File: src/rtl/fifo_wr_ctrl.sv
// ---------------------------------------------------------------------------
// fifo_wr_ctrl
//
// Write-side pointer and flag controller for an asynchronous FIFO. Runs
// entirely in the write clock domain. It keeps the binary and Gray write
// pointers, generates the memory write strobe and address, and compares its
// own pointer with the read pointer coming out of the 2-flop synchronizer to
// produce full, almost_full, the fill count and a sticky overflow flag.
//
// Parameters
//   DEPTH         FIFO entries, power of two, >= 4
//   PTR_SIZE      memory address width; pointers are PTR_SIZE+1 bits wide
//   AFULL_THRESH  almost_full asserts when the fill count is >= this value
//                 (1..DEPTH)
//
// Ports
//   clk          write-domain clock
//   reset        asynchronous, active-low reset
//   wr_en        write request from the producer
//   rptr_sync    Gray read pointer, already synchronized into clk
//   ovf_clr      clears the sticky overflow flag
//   wr_fire      memory write strobe (combinational, wr_en & ~full)
//   waddr        memory write address (low bits of the binary write pointer)
//   wptr_gray    registered Gray write pointer, to the synchronizer
//   full         registered full flag
//   almost_full  registered, fill count >= AFULL_THRESH
//   wr_count     registered fill level seen from this domain, 0..DEPTH
//   overflow     sticky, a write was attempted while full
// ---------------------------------------------------------------------------
module fifo_wr_ctrl #(
    parameter int DEPTH        = 128,
    parameter int PTR_SIZE     = $clog2(DEPTH),
    parameter int AFULL_THRESH = DEPTH - 4
) (
    input  logic                clk,
    input  logic                reset,
    input  logic                wr_en,
    input  logic [PTR_SIZE:0]   rptr_sync,
    input  logic                ovf_clr,
    output logic                wr_fire,
    output logic [PTR_SIZE-1:0] waddr,
    output logic [PTR_SIZE:0]   wptr_gray,
    output logic                full,
    output logic                almost_full,
    output logic [PTR_SIZE:0]   wr_count,
    output logic                overflow
);

    // AFULL_THRESH can equal DEPTH, which still fits in PTR_SIZE+1 bits.
    localparam logic [PTR_SIZE:0] AFULL_LVL = (PTR_SIZE + 1)'(AFULL_THRESH);

    logic [PTR_SIZE:0] wbin;
    logic [PTR_SIZE:0] wbin_next;
    logic [PTR_SIZE:0] wgray_next;
    logic [PTR_SIZE:0] rbin;
    logic [PTR_SIZE:0] count_next;
    logic [PTR_SIZE:0] full_pattern;

    // Gray-to-binary conversion of the synchronized read pointer: each
    // binary bit is the XOR of all Gray bits at or above it.
    always_comb begin
        rbin = '0;
        for (int i = 0; i <= PTR_SIZE; i++) begin
            rbin[i] = ^(rptr_sync >> i);
        end
    end

    // A write while full is dropped, so the pointer simply holds.
    assign wr_fire = wr_en & ~full;
    assign waddr   = wbin[PTR_SIZE-1:0];

    // Next-state pointer math. Both the write and any read-pointer movement
    // in the same cycle fold into these values, so there is no ordering
    // between them. Wrap-around is the natural modulo of the pointer width.
    always_comb begin
        wbin_next    = wbin + {{PTR_SIZE{1'b0}}, wr_fire};
        wgray_next   = wbin_next ^ (wbin_next >> 1);
        count_next   = wbin_next - rbin;
        // Full in Gray space: the write pointer has lapped the read pointer
        // exactly once, which flips the top two Gray bits and leaves the rest.
        full_pattern = {~rptr_sync[PTR_SIZE:PTR_SIZE-1], rptr_sync[PTR_SIZE-2:0]};
    end

    // Pointer and flag registers. Flags are computed from the next-state
    // pointer so the write that fills the FIFO raises full on the same edge
    // that accepts it. Read-side frees only show up once rptr_sync moves,
    // which keeps full pessimistic by the synchronizer delay.
    always_ff @(posedge clk or negedge reset) begin
        if (!reset) begin
            wbin        <= '0;
            wptr_gray   <= '0;
            full        <= 1'b0;
            almost_full <= 1'b0;
            wr_count    <= '0;
            overflow    <= 1'b0;
        end else begin
            wbin        <= wbin_next;
            wptr_gray   <= wgray_next;
            full        <= (wgray_next == full_pattern);
            almost_full <= (count_next >= AFULL_LVL);
            wr_count    <= count_next;
            // Setting wins over clearing so an overflow in the clear cycle
            // is never lost.
            if (wr_en && full) begin
                overflow <= 1'b1;
            end else if (ovf_clr) begin
                overflow <= 1'b0;
            end
        end
    end

endmodule

File: config.mk
export PLATFORM = ihp-sg13g2
export DESIGN_NAME = fifo_wr_ctrl
export DESIGN_NICKNAME = d
export VERILOG_FILES = /design/src/rtl/fifo_wr_ctrl.sv
export SDC_FILE = /design/constraint.sdc
export NUM_CORES = 1
export LEC_CHECK = 0
export BUFFER_PORTS_ARGS = -buffer_cell sg13g2_buf_4
export CAP_MARGIN = 10
export CELL_PAD_IN_SITES_DETAIL_PLACEMENT = 0
export CELL_PAD_IN_SITES_GLOBAL_PLACEMENT = 1
export CORE_MARGIN = 35
export CORE_UTILIZATION = 39
export DETAILED_ROUTE_END_ITERATION = 8
export HOLD_SLACK_MARGIN = 0.1
export PLACE_DENSITY = 0.79
export SYNTH_ARGS = -nofsm -noshare
export SYNTH_HDL_FRONTEND = slang
export SYNTH_SLANG_ARGS = --single-unit
File: constraint.sdc
create_clock -name clk -period 1.9 [get_ports clk]
set_input_delay 0.095 -clock clk [delete_from_list [all_inputs] [get_ports clk]]
set_output_delay 0.095 -clock clk [all_outputs]
set_load 0.05 [all_outputs]
## Yosys cells after proc, flatten, opt, wreduce, memory -nomap -nowiden

Cells that the tools add are included.

- Flip-flop bits (word level): 27
- Logic and storage cells: 26
- Output and inout bits: 27
- Input bits: 12

- Add/sub/neg operators: 2
- Reductions and logical operators: 10
- Equal/unequal tests: 1
- $lt $le $gt $ge: 1
- Multiplexer cells: 2
- Bitwise gates (word level): 4

Operators with widths:

| cell | count |
|---|---|
| $reduce_xor 8->1 | 8 |
| $add 8x1->8 | 1 |
| $eq 8x8->1 | 1 |
| $ge 8x7->1 const B | 1 |
| $sub 8x8->8 | 1 |
| $xor 8x7->8 | 1 |
| $mux 1 | 2 |
| $not 2->2 | 1 |
| $reduce_bool 2->1 | 1 |
| $and 1x1->1 | 1 |
| $logic_and 1x1->1 | 1 |
| $not 1->1 | 1 |

## Longest topological paths before layout

Gate-level depths: netlist (run 1).

- Depth in word-level cells: 5
- Mapped depth: 13
- Mapped depth without buffers: 12

## Worst setup path before layout (run 1)

Ideal clock, no wire load.

- Path type: register -> register
- Start: reg full
- End: reg almost_full
- Cell stages (with the launch flop): 13
- Setup slack: -267 ps
- Arrival time: 2,050 ps
- Required time: 1,783 ps
- Setup time: 117 ps
- Cells stage by stage: dfrbpq_1 > nand2b_1 > inv_1 > and4_1 > xor2_1 > mux2_2 > a22oi_1 > nand4_1 > buf_4 > xnor2_1 > a221oi_1 > xnor2_1 > a21o_1

- Word-level cells in the longest chain between the ends: 5

Ends and longest elaborated chain:

| what | line | source |
|---|---|---|
| from (decl) | 43 | `output logic full,` |
| from (signal assigned) | 99 | `full <= (wgray_next == full_pattern);` |
| $not 1->1 | 69 | `assign wr_fire = wr_en & ~full;` |
| $and 1x1->1 | 69 |  |
| named net wr_fire | 40 | `output logic wr_fire,` |
| $add 8x1->8 | 76 | `wbin_next = wbin + {{PTR_SIZE{1'b0}}, wr_fire};` |
| named net wbin_next[4] | 53 | `logic [PTR_SIZE:0] wbin_next;` |
| $sub 8x8->8 | 78 | `count_next = wbin_next - rbin;` |
| named net count_next[6] | 56 | `logic [PTR_SIZE:0] count_next;` |
| $ge 8x7->1 | 100 | `almost_full <= (count_next >= AFULL_LVL);` |
| to (signal assigned) | 100 |  |
| to (decl) | 44 | `output logic almost_full,` |

The timed path passes the listed nets, and every way through them passes these cells.
A chain may end at the register's enable or synchronous reset.

## Worst setup path in the final report (run 1)

- Start: reg full
- End: reg almost_full

- Word-level cells in the longest chain between the ends: 5

Ends and longest elaborated chain:

| what | line |
|---|---|
| $not 1->1 | 69 |
| $and 1x1->1 | 69 |
| $add 8x1->8 | 76 |
| named net wbin_next[3] | 53 |
| $sub 8x8->8 | 78 |
| named net count_next[7] | 56 |
| $ge 8x7->1 | 100 |

The timed path passes the listed nets, and every way through them passes these cells.

==> results of run 1 <==
==> report_power, final <==
part | total (mW) | switching (mW) | internal [mW]
clock | 0.218 | 0.112 | 0.106
combinational | 1.72 | 1.01 | 0.705
sequential | 1.19 | 0.0843 | 1.10
total | 3.12 | 1.21 | 1.91
==> cells in the final DEF (no fill, tap or decap), drive strengths merged <==
cell,instances
nor3,3
nand2b,5
buf,72
a21oi,5
o21ai,8
dlygate4sd3,2
xor2,12
and2,4
dfrbpq,26
nor2b,1
and4,2
a21o,2
mux2,1
inv,16
and3,3
xnor2,31
nor4,1
nand3b,2
nand2,8
a22oi,3
a221oi,4
nor2,12
nand4,4
nand3,3
==> sequential cells by signal, indices dropped and copies added, names as in the netlist <==
register,flops
wbin,8
wr_count,8
wptr_gray,7
almost_full,1
full,1
overflow,1
==> final cells by class <==
cell class / instances / area [µm²]
multi-input cells: 114 / 1330
inverters: 14 / 81.6
clock inverters: 2 / 10.9
flip-flops and latches: 26 / 1280
repair buffers: 68 / 809
clock buffers: 6 / 79.8
fillers: 354 / 3000
==> what timing repair did <==
| item | 4_1_cts | 5_1_grt |
|---|---|---|
| endpoints found under the setup margin | 1 | 3 |
| gates resized for setup | 1 | 5 |
| gates cloned | 0 | 0 |
| setup buffers | 1 | 9 |
| endpoints found under the hold margin | 6 | 0 |
| pin swaps | 0 | 12 |
| hold buffers | 2 | 0 |
==> metal layers <==
layer | share of wire | track usage
Metal3 | 0.41 | 0.0481
Metal4 | 0.0027 | 0
Metal2 | 0.59 | 0.0876
Metal5 | 0 | 0
==> worst register-to-register path, stage by stage (launching register included) <==
cell             delay (ps)
sg13g2_dfrbpq_2         190
sg13g2_nand2b_2         120
sg13g2_inv_4             50
sg13g2_and3_1           140
sg13g2_xor2_1           180
sg13g2_and2_1           130
sg13g2_nand4_1          150
sg13g2_nand4_1          100
sg13g2_buf_2            130
sg13g2_nand2_1           70
sg13g2_a221oi_1         150
sg13g2_a22oi_1          100
sg13g2_xnor2_1          120
sg13g2_a21o_1           110
==> kinds of logic after synthesis <==
| family | Yosys count | synth area share |
|---|---|---|
| simple gates | 48 | 0.163 |
| mux | 1 | 0.00740 |
| xor+xnor | 43 | 0.232 |
| compound gates | 22 | 0.0868 |
| flops | 26 | 0.472 |
| buf+inv | 16 | 0.0390 |
==> how the worst min path moves through the flow <==
| stage | end | depth (start not counted) |
|---|---|---|
| floorplan | almost_full | 0 |
| global placement | overflow | 2 |
| detailed placement | wr_count[5] | 1 |
| CTS | overflow | 4 |
| global route | overflow | 4 |
| finish | overflow | 4 |
==> per-stage QoR <==
step / setup WS [ps] / cells
floorplan: -51.2 / 156
global placement: 4.67 / 210
detailed placement: -29.5 / 210
CTS: 22.9 / 221
global route: -96.7 / 230
finish: 50.8 / 230
==> impl_results.html, run 1 <==
<table>
<tr><th>Metric</th><th>Value</th></tr>
<tr><th colspan="2">Floorplan</th></tr>
<tr><td>Site Rows</td><td>21</td></tr>
<tr><td>Number of well taps</td><td>0</td></tr>
<tr><td>Starting density of the core</td><td>0.409</td></tr>
<tr><td>I/O Pins</td><td>39</td></tr>
<tr><td>DIE WIDTH</td><td>153 µm</td></tr>
<tr><td>Die Y</td><td>between 150 and 200 µm</td></tr>
<tr><td>Core Region</td><td>0.00659 mm²</td></tr>
<tr><td>Area of the die</td><td>around 0.023 mm²</td></tr>
<tr><th colspan="2">CTS</th></tr>
<tr><td>Clock root buffer master</td><td>sg13g2_buf_4</td></tr>
<tr><td>Worst skew pair latency</td><td>190 ps</td></tr>
<tr><td>Clock buffers created by TritonCTS</td><td>5</td></tr>
<tr><td>H-tree depth reported by CTS</td><td>2</td></tr>
<tr><td>Clock buffer depth</td><td>2</td></tr>
<tr><td>Total number of clock tree sinks</td><td>26</td></tr>
<tr><td>Clock tree from TritonCTS</td><td>built</td></tr>
<tr><td>Clock transition at path regs</td><td>around 50 ps</td></tr>
<tr><th colspan="2">Finish</th></tr>
<tr><td>Post-route cell area</td><td>0.00359 mm²</td></tr>
<tr><td>Antenna diode count</td><td>0</td></tr>
<tr><td>Layout net count</td><td>241</td></tr>
<tr><td>Layout overhead on the synthesized area</td><td>33.0%</td></tr>
<tr><td>Fraction of layout cells with a size suffix above 1</td><td>0.239</td></tr>
<tr><td>Core Util, Final</td><td>0.544</td></tr>
<tr><th colspan="2">Logic synthesis</th></tr>
<tr><td>Most common cell in the netlist</td><td>sg13g2_xnor2_1</td></tr>
<tr><td>Dominant cell type by area after synthesis</td><td>sg13g2_dfrbpq_1</td></tr>
<tr><td>Dominant register cell in the synthesized netlist</td><td>sg13g2_dfrbpq_1</td></tr>
<tr><td>Total nets after synthesis</td><td>~170</td></tr>
<tr><td>Netlist area before placement</td><td>approximately 0.0027 mm²</td></tr>
<tr><td>Count of unique library cells instantiated by Yosys</td><td>24</td></tr>
<tr><td>Ranking of synthesized cells by instance count</td><td>31 x sg13g2_xnor2_1, 26 x sg13g2_dfrbpq_1, 14 x sg13g2_inv_1</td></tr>
<tr><td>Flip-flop and latch count after synthesis</td><td>26</td></tr>
<tr><td>Area share of the largest cell type after synthesis</td><td>0.472</td></tr>
<tr><td>Number of warnings issued by yosys</td><td>1</td></tr>
<tr><td>Gate Count Post-Synth</td><td>156</td></tr>
<tr><td>Synth area leaders</td><td>sg13g2_dfrbpq_1 47%, sg13g2_xnor2_1 17%, sg13g2_xor2_1 6.5%</td></tr>
<tr><td>Mean instance size in the synthesized netlist</td><td>between 15 and 20 µm²</td></tr>
<tr><td>Portion of the post-synthesis area used by sequential elements</td><td>0.472</td></tr>
<tr><th colspan="2">Job</th></tr>
<tr><td>Max-cap check violation count</td><td>0</td></tr>
<tr><th colspan="2">Drt</th></tr>
<tr><td>Drt drc</td><td>0</td></tr>
<tr><td>Number of routed nets with antenna violations</td><td>0</td></tr>
<tr><td>Number of vias per cell</td><td>5.42</td></tr>
<tr><td>Detail Route Metal3 WL</td><td>2400 µm</td></tr>
<tr><td>Violation count after the first detailed-route iteration</td><td>63</td></tr>
<tr><td>Metal4 routed wirelength</td><td>16 µm</td></tr>
<tr><td>DR pass1 iterations</td><td>4</td></tr>
<tr><td>Average wire length per cell after detail routing</td><td>25.7 µm</td></tr>
<tr><td>Total detailed-routing wirelength</td><td>5920 µm</td></tr>
<tr><td>Length of routed wiring on Metal2</td><td>3500 µm</td></tr>
<tr><td>Via count</td><td>1247</td></tr>
<tr><th colspan="2">Worst setup path</th></tr>
<tr><td>Top fanout value on the critical path</td><td>6</td></tr>
<tr><td>Series of cell instances along the critical path</td><td>nand2b_2 &gt; inv_4 &gt; and3_1 &gt; xor2_1 &gt; and2_1 &gt; nand4_1 &gt; nand4_1 &gt; buf_2 &gt; nand2_1 &gt; a221oi_1 &gt; a22oi_1 &gt; xnor2_1 &gt; a21o_1</td></tr>
<tr><td>Top Family by Delay on Critical Path</td><td>simple AND/OR/NAND/NOR gates</td></tr>
<tr><td>Launching point of the worst reg2reg path</td><td>full</td></tr>
<tr><td>Capturing element type of the critical path</td><td>register</td></tr>
<tr><td>R2R setup slack</td><td>50 ps</td></tr>
<tr><td>Cell mode on critical path</td><td>sg13g2_nand4_1</td></tr>
<tr><td>CP max stage cell</td><td>sg13g2_dfrbpq_2</td></tr>
<tr><td>Terminus of the critical flop-to-flop path</td><td>almost_full</td></tr>
<tr><td>Critical path startpoint</td><td>full</td></tr>
<tr><td>Kind of critical path</td><td>reg2reg</td></tr>
<tr><td>Levels on crit path</td><td>13</td></tr>
<tr><td>Number of cell instances on the worst register-to-register path</td><td>13</td></tr>
<tr><td>Required time worst endpoint</td><td>1980 ps</td></tr>
<tr><td>Critical Path Start Type</td><td>register</td></tr>
<tr><td>Worst Path Buf+Inv</td><td>2</td></tr>
<tr><td>Critical path data arrival time</td><td>1930 ps</td></tr>
<tr><td>CP peak stage delay</td><td>about 190 ps</td></tr>
<tr><td>Capture point of the critical path</td><td>almost_full</td></tr>
<tr><th colspan="2">Timing</th></tr>
<tr><td>Final-report max-slew violation count</td><td>0</td></tr>
<tr><td>Setup repair after global routing missed its margin</td><td>yes</td></tr>
<tr><td>Final-report hold violation count</td><td>0</td></tr>
<tr><td>Worst max-slew margin expressed relative to the limit</td><td>0.902</td></tr>
<tr><td>Tcrit/Tclk final</td><td>0.973</td></tr>
<tr><td>Worst hold slack</td><td>around 120 ps</td></tr>
<tr><td>Post-Route Setup TNS</td><td>0 ps</td></tr>
<tr><td>Final min period</td><td>1850 ps</td></tr>
<tr><td>Clock Skews</td><td>9.11 ps</td></tr>
<tr><td>Maximum clock frequency</td><td>541 MHz</td></tr>
<tr><td>Actual slew at the worst max-slew pin</td><td>247 ps</td></tr>
<tr><td>Max-fanout violation count</td><td>0</td></tr>
<tr><td>Finish-stage setup viols</td><td>0</td></tr>
<tr><th colspan="2">Pwr</th></tr>
<tr><td>Power per unit of standard cell area</td><td>870 mW/mm²</td></tr>
<tr><td>VDD IR max</td><td>3250 µV</td></tr>
<tr><td>Final Power</td><td>3.12 mW</td></tr>
<tr><td>Leak</td><td>215 nW</td></tr>
<tr><th colspan="2">Place</th></tr>
<tr><td>Standard cell area after detailed placement</td><td>around 0.0034 mm²</td></tr>
<tr><td>Placed wire-length estimate after detailed placement</td><td>4900 µm</td></tr>
<tr><td>Total of buffers placed on input and output ports</td><td>38</td></tr>
<tr><td>Weighted congestion at the end of routability-driven global placement</td><td>roughly 0.48</td></tr>
<tr><th colspan="2">Outcome</th></tr>
<tr><td>Outcome</td><td>completed</td></tr>
<tr><th colspan="2">Global routing</th></tr>
<tr><td>Via count of the first global-routing pass</td><td>1262</td></tr>
<tr><td>Congestion Overflow GR</td><td>0</td></tr>
<tr><td>Maximum number of pins on one net before global-route repair</td><td>9</td></tr>
<tr><td>Initial antenna violation count</td><td>0</td></tr>
<tr><td>Global-route wire length before repair</td><td>8650 µm</td></tr>
<tr><td>Total global-route track usage</td><td>0.0329</td></tr>
<tr><th colspan="2">Worst hold path</th></tr>
<tr><td>Hold Path Origin</td><td>ovf_clr</td></tr>
<tr><td>Class of the tightest hold or removal check</td><td>in2reg</td></tr>
</table>
Note: power is estimated with default switching activity, not from simulation.
==> inputs of run 2 (changes only) <==
- CELL_PAD_IN_SITES_DETAIL_PLACEMENT: 0 -> unset
- CELL_PAD_IN_SITES_GLOBAL_PLACEMENT: 1 -> unset
- CORE_UTILIZATION: 39 -> 49
- PLACE_DENSITY: 0.79 -> 0.78
==> run 2 against run 1 <==
Combinational power about the same. Via count rose by 5.3%. Setup slack got worse by 45 ps. Maximum frequency decreased by 2.4%. Critical path type unchanged. Critical endpoint unchanged.
==> impl_results.html, run 2 (synthesis results as in run 1) <==
<table>
<tr><th>Metric</th><th>Value</th></tr>
<tr><th colspan="2">CTS</th></tr>
<tr><td>Clock root buffer master</td><td>sg13g2_buf_4 (unchanged)</td></tr>
<tr><td>Clock buffers created by TritonCTS</td><td>5 (unchanged)</td></tr>
<tr><td>Clock transition at path regs</td><td>50 ps (about the same)</td></tr>
<tr><td>Total number of clock tree sinks</td><td>26 (unchanged)</td></tr>
<tr><td>H-tree depth reported by CTS</td><td>2 (unchanged)</td></tr>
<tr><td>Clock buffer depth</td><td>2 (unchanged)</td></tr>
<tr><td>Clock tree from TritonCTS</td><td>built (unchanged)</td></tr>
<tr><td>Worst skew pair latency</td><td>190 ps (about the same)</td></tr>
<tr><th colspan="2">Worst setup path</th></tr>
<tr><td>Capturing element type of the critical path</td><td>register (unchanged)</td></tr>
<tr><td>Required time worst endpoint</td><td>1990 ps (was 1980 ps)</td></tr>
<tr><td>Kind of critical path</td><td>reg2reg (unchanged)</td></tr>
<tr><td>Critical Path Start Type</td><td>register (unchanged)</td></tr>
<tr><td>Critical path data arrival time</td><td>1980 ps (was 1930 ps)</td></tr>
<tr><td>R2R setup slack</td><td>5 ps (was 50 ps)</td></tr>
<tr><td>Top fanout value on the critical path</td><td>6 (unchanged)</td></tr>
<tr><td>Launching point of the worst reg2reg path</td><td>wbin[0] (was full)</td></tr>
<tr><td>Critical path startpoint</td><td>wbin[0] (was full)</td></tr>
<tr><th colspan="2">Drt</th></tr>
<tr><td>Total detailed-routing wirelength</td><td>5930 µm (was 5920 µm)</td></tr>
<tr><td>Number of routed nets with antenna violations</td><td>0 (unchanged)</td></tr>
<tr><td>Number of vias per cell</td><td>5.76 (was 5.42)</td></tr>
<tr><td>Length of routed wiring on Metal2</td><td>3250 µm (was 3500 µm)</td></tr>
<tr><td>Drt drc</td><td>0 (unchanged)</td></tr>
<tr><td>Metal4 routed wirelength</td><td>76 µm (was 16 µm)</td></tr>
<tr><td>Average wire length per cell after detail routing</td><td>26.0 µm (was 25.7 µm)</td></tr>
<tr><td>Violation count after the first detailed-route iteration</td><td>97 (was 63)</td></tr>
<tr><td>Detail Route Metal3 WL</td><td>2600 µm (was 2400 µm)</td></tr>
<tr><td>Via count</td><td>1313 (was 1247)</td></tr>
<tr><td>DR pass1 iterations</td><td>4 (unchanged)</td></tr>
<tr><th colspan="2">Timing</th></tr>
<tr><td>Setup repair after global routing missed its margin</td><td>yes (unchanged)</td></tr>
<tr><td>Worst hold slack</td><td>139 ps (was 123 ps)</td></tr>
<tr><td>Maximum clock frequency</td><td>528 MHz (was 541 MHz)</td></tr>
<tr><td>Tcrit/Tclk final</td><td>0.997 (was 0.973)</td></tr>
<tr><td>Clock Skews</td><td>6.53 ps (was 9.11 ps)</td></tr>
<tr><td>Max-fanout violation count</td><td>0 (unchanged)</td></tr>
<tr><td>Worst max-slew margin expressed relative to the limit</td><td>0.904 (was 0.902)</td></tr>
<tr><td>Actual slew at the worst max-slew pin</td><td>241 ps (was 247 ps)</td></tr>
<tr><td>Final-report max-slew violation count</td><td>0 (unchanged)</td></tr>
<tr><td>Final min period</td><td>1890 ps (was 1850 ps)</td></tr>
<tr><td>Final-report hold violation count</td><td>0 (unchanged)</td></tr>
<tr><td>Finish-stage setup viols</td><td>0 (unchanged)</td></tr>
<tr><th colspan="2">Global routing</th></tr>
<tr><td>Global-route wire length before repair</td><td>8730 µm (was 8650 µm)</td></tr>
<tr><td>Via count of the first global-routing pass</td><td>1226 (was 1262)</td></tr>
<tr><td>Total global-route track usage</td><td>0.0371 (was 0.0329)</td></tr>
<tr><td>Congestion Overflow GR</td><td>0 (unchanged)</td></tr>
<tr><td>Initial antenna violation count</td><td>0 (unchanged)</td></tr>
<tr><td>Maximum number of pins on one net before global-route repair</td><td>9 (unchanged)</td></tr>
<tr><th colspan="2">Outcome</th></tr>
<tr><td>Outcome</td><td>completed (unchanged)</td></tr>
<tr><th colspan="2">Worst hold path</th></tr>
<tr><td>Class of the tightest hold or removal check</td><td>in2reg (unchanged)</td></tr>
<tr><td>Hold Path Origin</td><td>wr_en (was ovf_clr)</td></tr>
<tr><th colspan="2">Floorplan</th></tr>
<tr><td>Area of the die</td><td>0.0208 mm² (was 0.0235 mm²)</td></tr>
<tr><td>DIE WIDTH</td><td>144 µm (was 153 µm)</td></tr>
<tr><td>Die Y</td><td>144 µm (was 153 µm)</td></tr>
<tr><td>Core Region</td><td>0.00503 mm² (was 0.00659 mm²)</td></tr>
<tr><td>I/O Pins</td><td>39 (unchanged)</td></tr>
<tr><td>Starting density of the core</td><td>0.536 (was 0.409)</td></tr>
<tr><td>Site Rows</td><td>18 (was 21)</td></tr>
<tr><td>Number of well taps</td><td>0 (unchanged)</td></tr>
<tr><th colspan="2">Finish</th></tr>
<tr><td>Post-route cell area</td><td>0.00355 mm² (was 0.00359 mm²)</td></tr>
<tr><td>Layout net count</td><td>239 (was 241)</td></tr>
<tr><td>Leading cell type in the layout, fill and taps excluded</td><td>sg13g2_buf_4 (unchanged)</td></tr>
<tr><td>Leading cell types in the layout, fill and taps excluded</td><td>43 x sg13g2_buf_4, 31 x sg13g2_xnor2_1, 26 x sg13g2_buf_1, 23 x sg13g2_dfrbpq_1, 15 x sg13g2_inv_1 (was 43 x sg13g2_buf_4, 31 x sg13g2_xnor2_1, 25 x sg13g2_buf_1, 23 x sg13g2_dfrbpq_1, 15 x sg13g2_inv_1)</td></tr>
<tr><td>Antenna diode count</td><td>0 (unchanged)</td></tr>
<tr><td>Largest registers</td><td>wbin (8), wr_count (8), wptr_gray (7) (unchanged)</td></tr>
<tr><td>Filler cell count in the final layout</td><td>236 (was 354)</td></tr>
<tr><td>Layout overhead on the synthesized area</td><td>31.6% (was 33.0%)</td></tr>
<tr><td>Fraction of layout cells with a size suffix above 1</td><td>0.237 (was 0.239)</td></tr>
<tr><th colspan="2">Place</th></tr>
<tr><td>Standard cell area after detailed placement</td><td>0.00333 mm² (was 0.00336 mm²)</td></tr>
<tr><td>Placed wire-length estimate after detailed placement</td><td>4870 µm (was 4900 µm)</td></tr>
<tr><td>Weighted congestion at the end of routability-driven global placement</td><td>0.514 (was 0.477)</td></tr>
<tr><td>Total of buffers placed on input and output ports</td><td>38 (unchanged)</td></tr>
<tr><th colspan="2">Pwr</th></tr>
<tr><td>Portion of total power attributed to combinational logic</td><td>0.546 (was 0.550)</td></tr>
<tr><td>Leak</td><td>118 nW (was 215 nW)</td></tr>
<tr><td>Power per unit of standard cell area</td><td>880 mW/mm² (was 870 mW/mm²)</td></tr>
<tr><td>Sequential share of power</td><td>0.384 (was 0.380)</td></tr>
<tr><td>VDD IR max</td><td>4300 µV (was 3250 µV)</td></tr>
<tr><td>Int Power</td><td>1.89 mW (was 1.91 mW)</td></tr>
<tr><td>Share of total power consumed by net switching</td><td>0.395 (was 0.387)</td></tr>
<tr><td>Net switching power of the design</td><td>1.23 mW (was 1.21 mW)</td></tr>
<tr><td>Share of total power in the clock network</td><td>0.070 (about the same)</td></tr>
<tr><th colspan="2">Job</th></tr>
<tr><td>Max-cap check violation count</td><td>0 (unchanged)</td></tr>
</table>
## run 2: changes by cell type in the layout (fill, tap and decap cells not counted), sizes merged
cell         before  now
dlygate4sd3       2    1
buf              72   71
## run 2: per-stage QoR
step                worst slack, ps  cells   util  power (mW)  setup TNS, ps
global placement               55.5    205  0.661        2.79              0
CTS                            4.98    214  0.683        3.05              0
floorplan                     -51.2    156      -        2.29          -51.2
finish                         5.45    228  0.706        3.12              0
detailed placement           -0.935    205  0.661        2.83         -0.935
global route                   -103    228  0.706        3.29           -168
## run 2: final cells by class
type	instances	area, µm²	area share
timing repair buffer	66	767	0.216
multi-input combinational	114	1330	0.375
inverter	14	81.6	0.0230
clock buffer	6	79.8	0.0225
clock inverter	2	10.9	0.00307
sequential	26	1280	0.360
## run 2: metal layers
layer | GRT usage | share of wire | vias to the layer above
Metal1 | - | - | 686
Metal2 | 0.0914 | 0.55 | 607
Metal3 | 0.0604 | 0.44 | 20
Metal4 | 0 | 0.013 | 0
Metal5 | 0 | 0 | -
## run 2: final timing paths
check / to / depth (start not counted)
worst max-delay path: almost_full / 13
worst min-delay path: overflow / 3
worst max register to register: almost_full / 13
worst min register to register: wptr_gray[6] / 1
max in group asynchronous: wr_count[5] / 4
min in group asynchronous: wr_count[0] / 2
## run 2: power groups by stage
stage	registers, mW	clock network, mW	logic (mW)
6_report	1.20	0.219	1.71
2_1_floorplan	1.57	0	0.712
3_3_place_gp	1.21	0	1.58
4_1_cts	1.21	0.226	1.62
5_1_grt	1.22	0.245	1.82
3_5_place_dp	1.22	0	1.61
## run 2: critical path: stages, from the launching register on
cell and delay [ps]:
sg13g2_dfrbpq_2 210, sg13g2_buf_1 100, sg13g2_nand2b_1 100, sg13g2_a21oi_1 140, sg13g2_nor3_1 70, sg13g2_o21ai_1 190, sg13g2_nand4_1 170, sg13g2_nand4_1 100
sg13g2_buf_2 130, sg13g2_nor2_2 50, sg13g2_a221oi_1 160, sg13g2_a22oi_1 120, sg13g2_xnor2_1 130, sg13g2_a21o_1 120
## run 2: what timing repair did
item,in CTS,in global routing
hold buffers,1,0
gates resized for setup,0,3
setup buffers,0,14
hold endpoints to repair,4,0
endpoints found under the setup margin,0,2
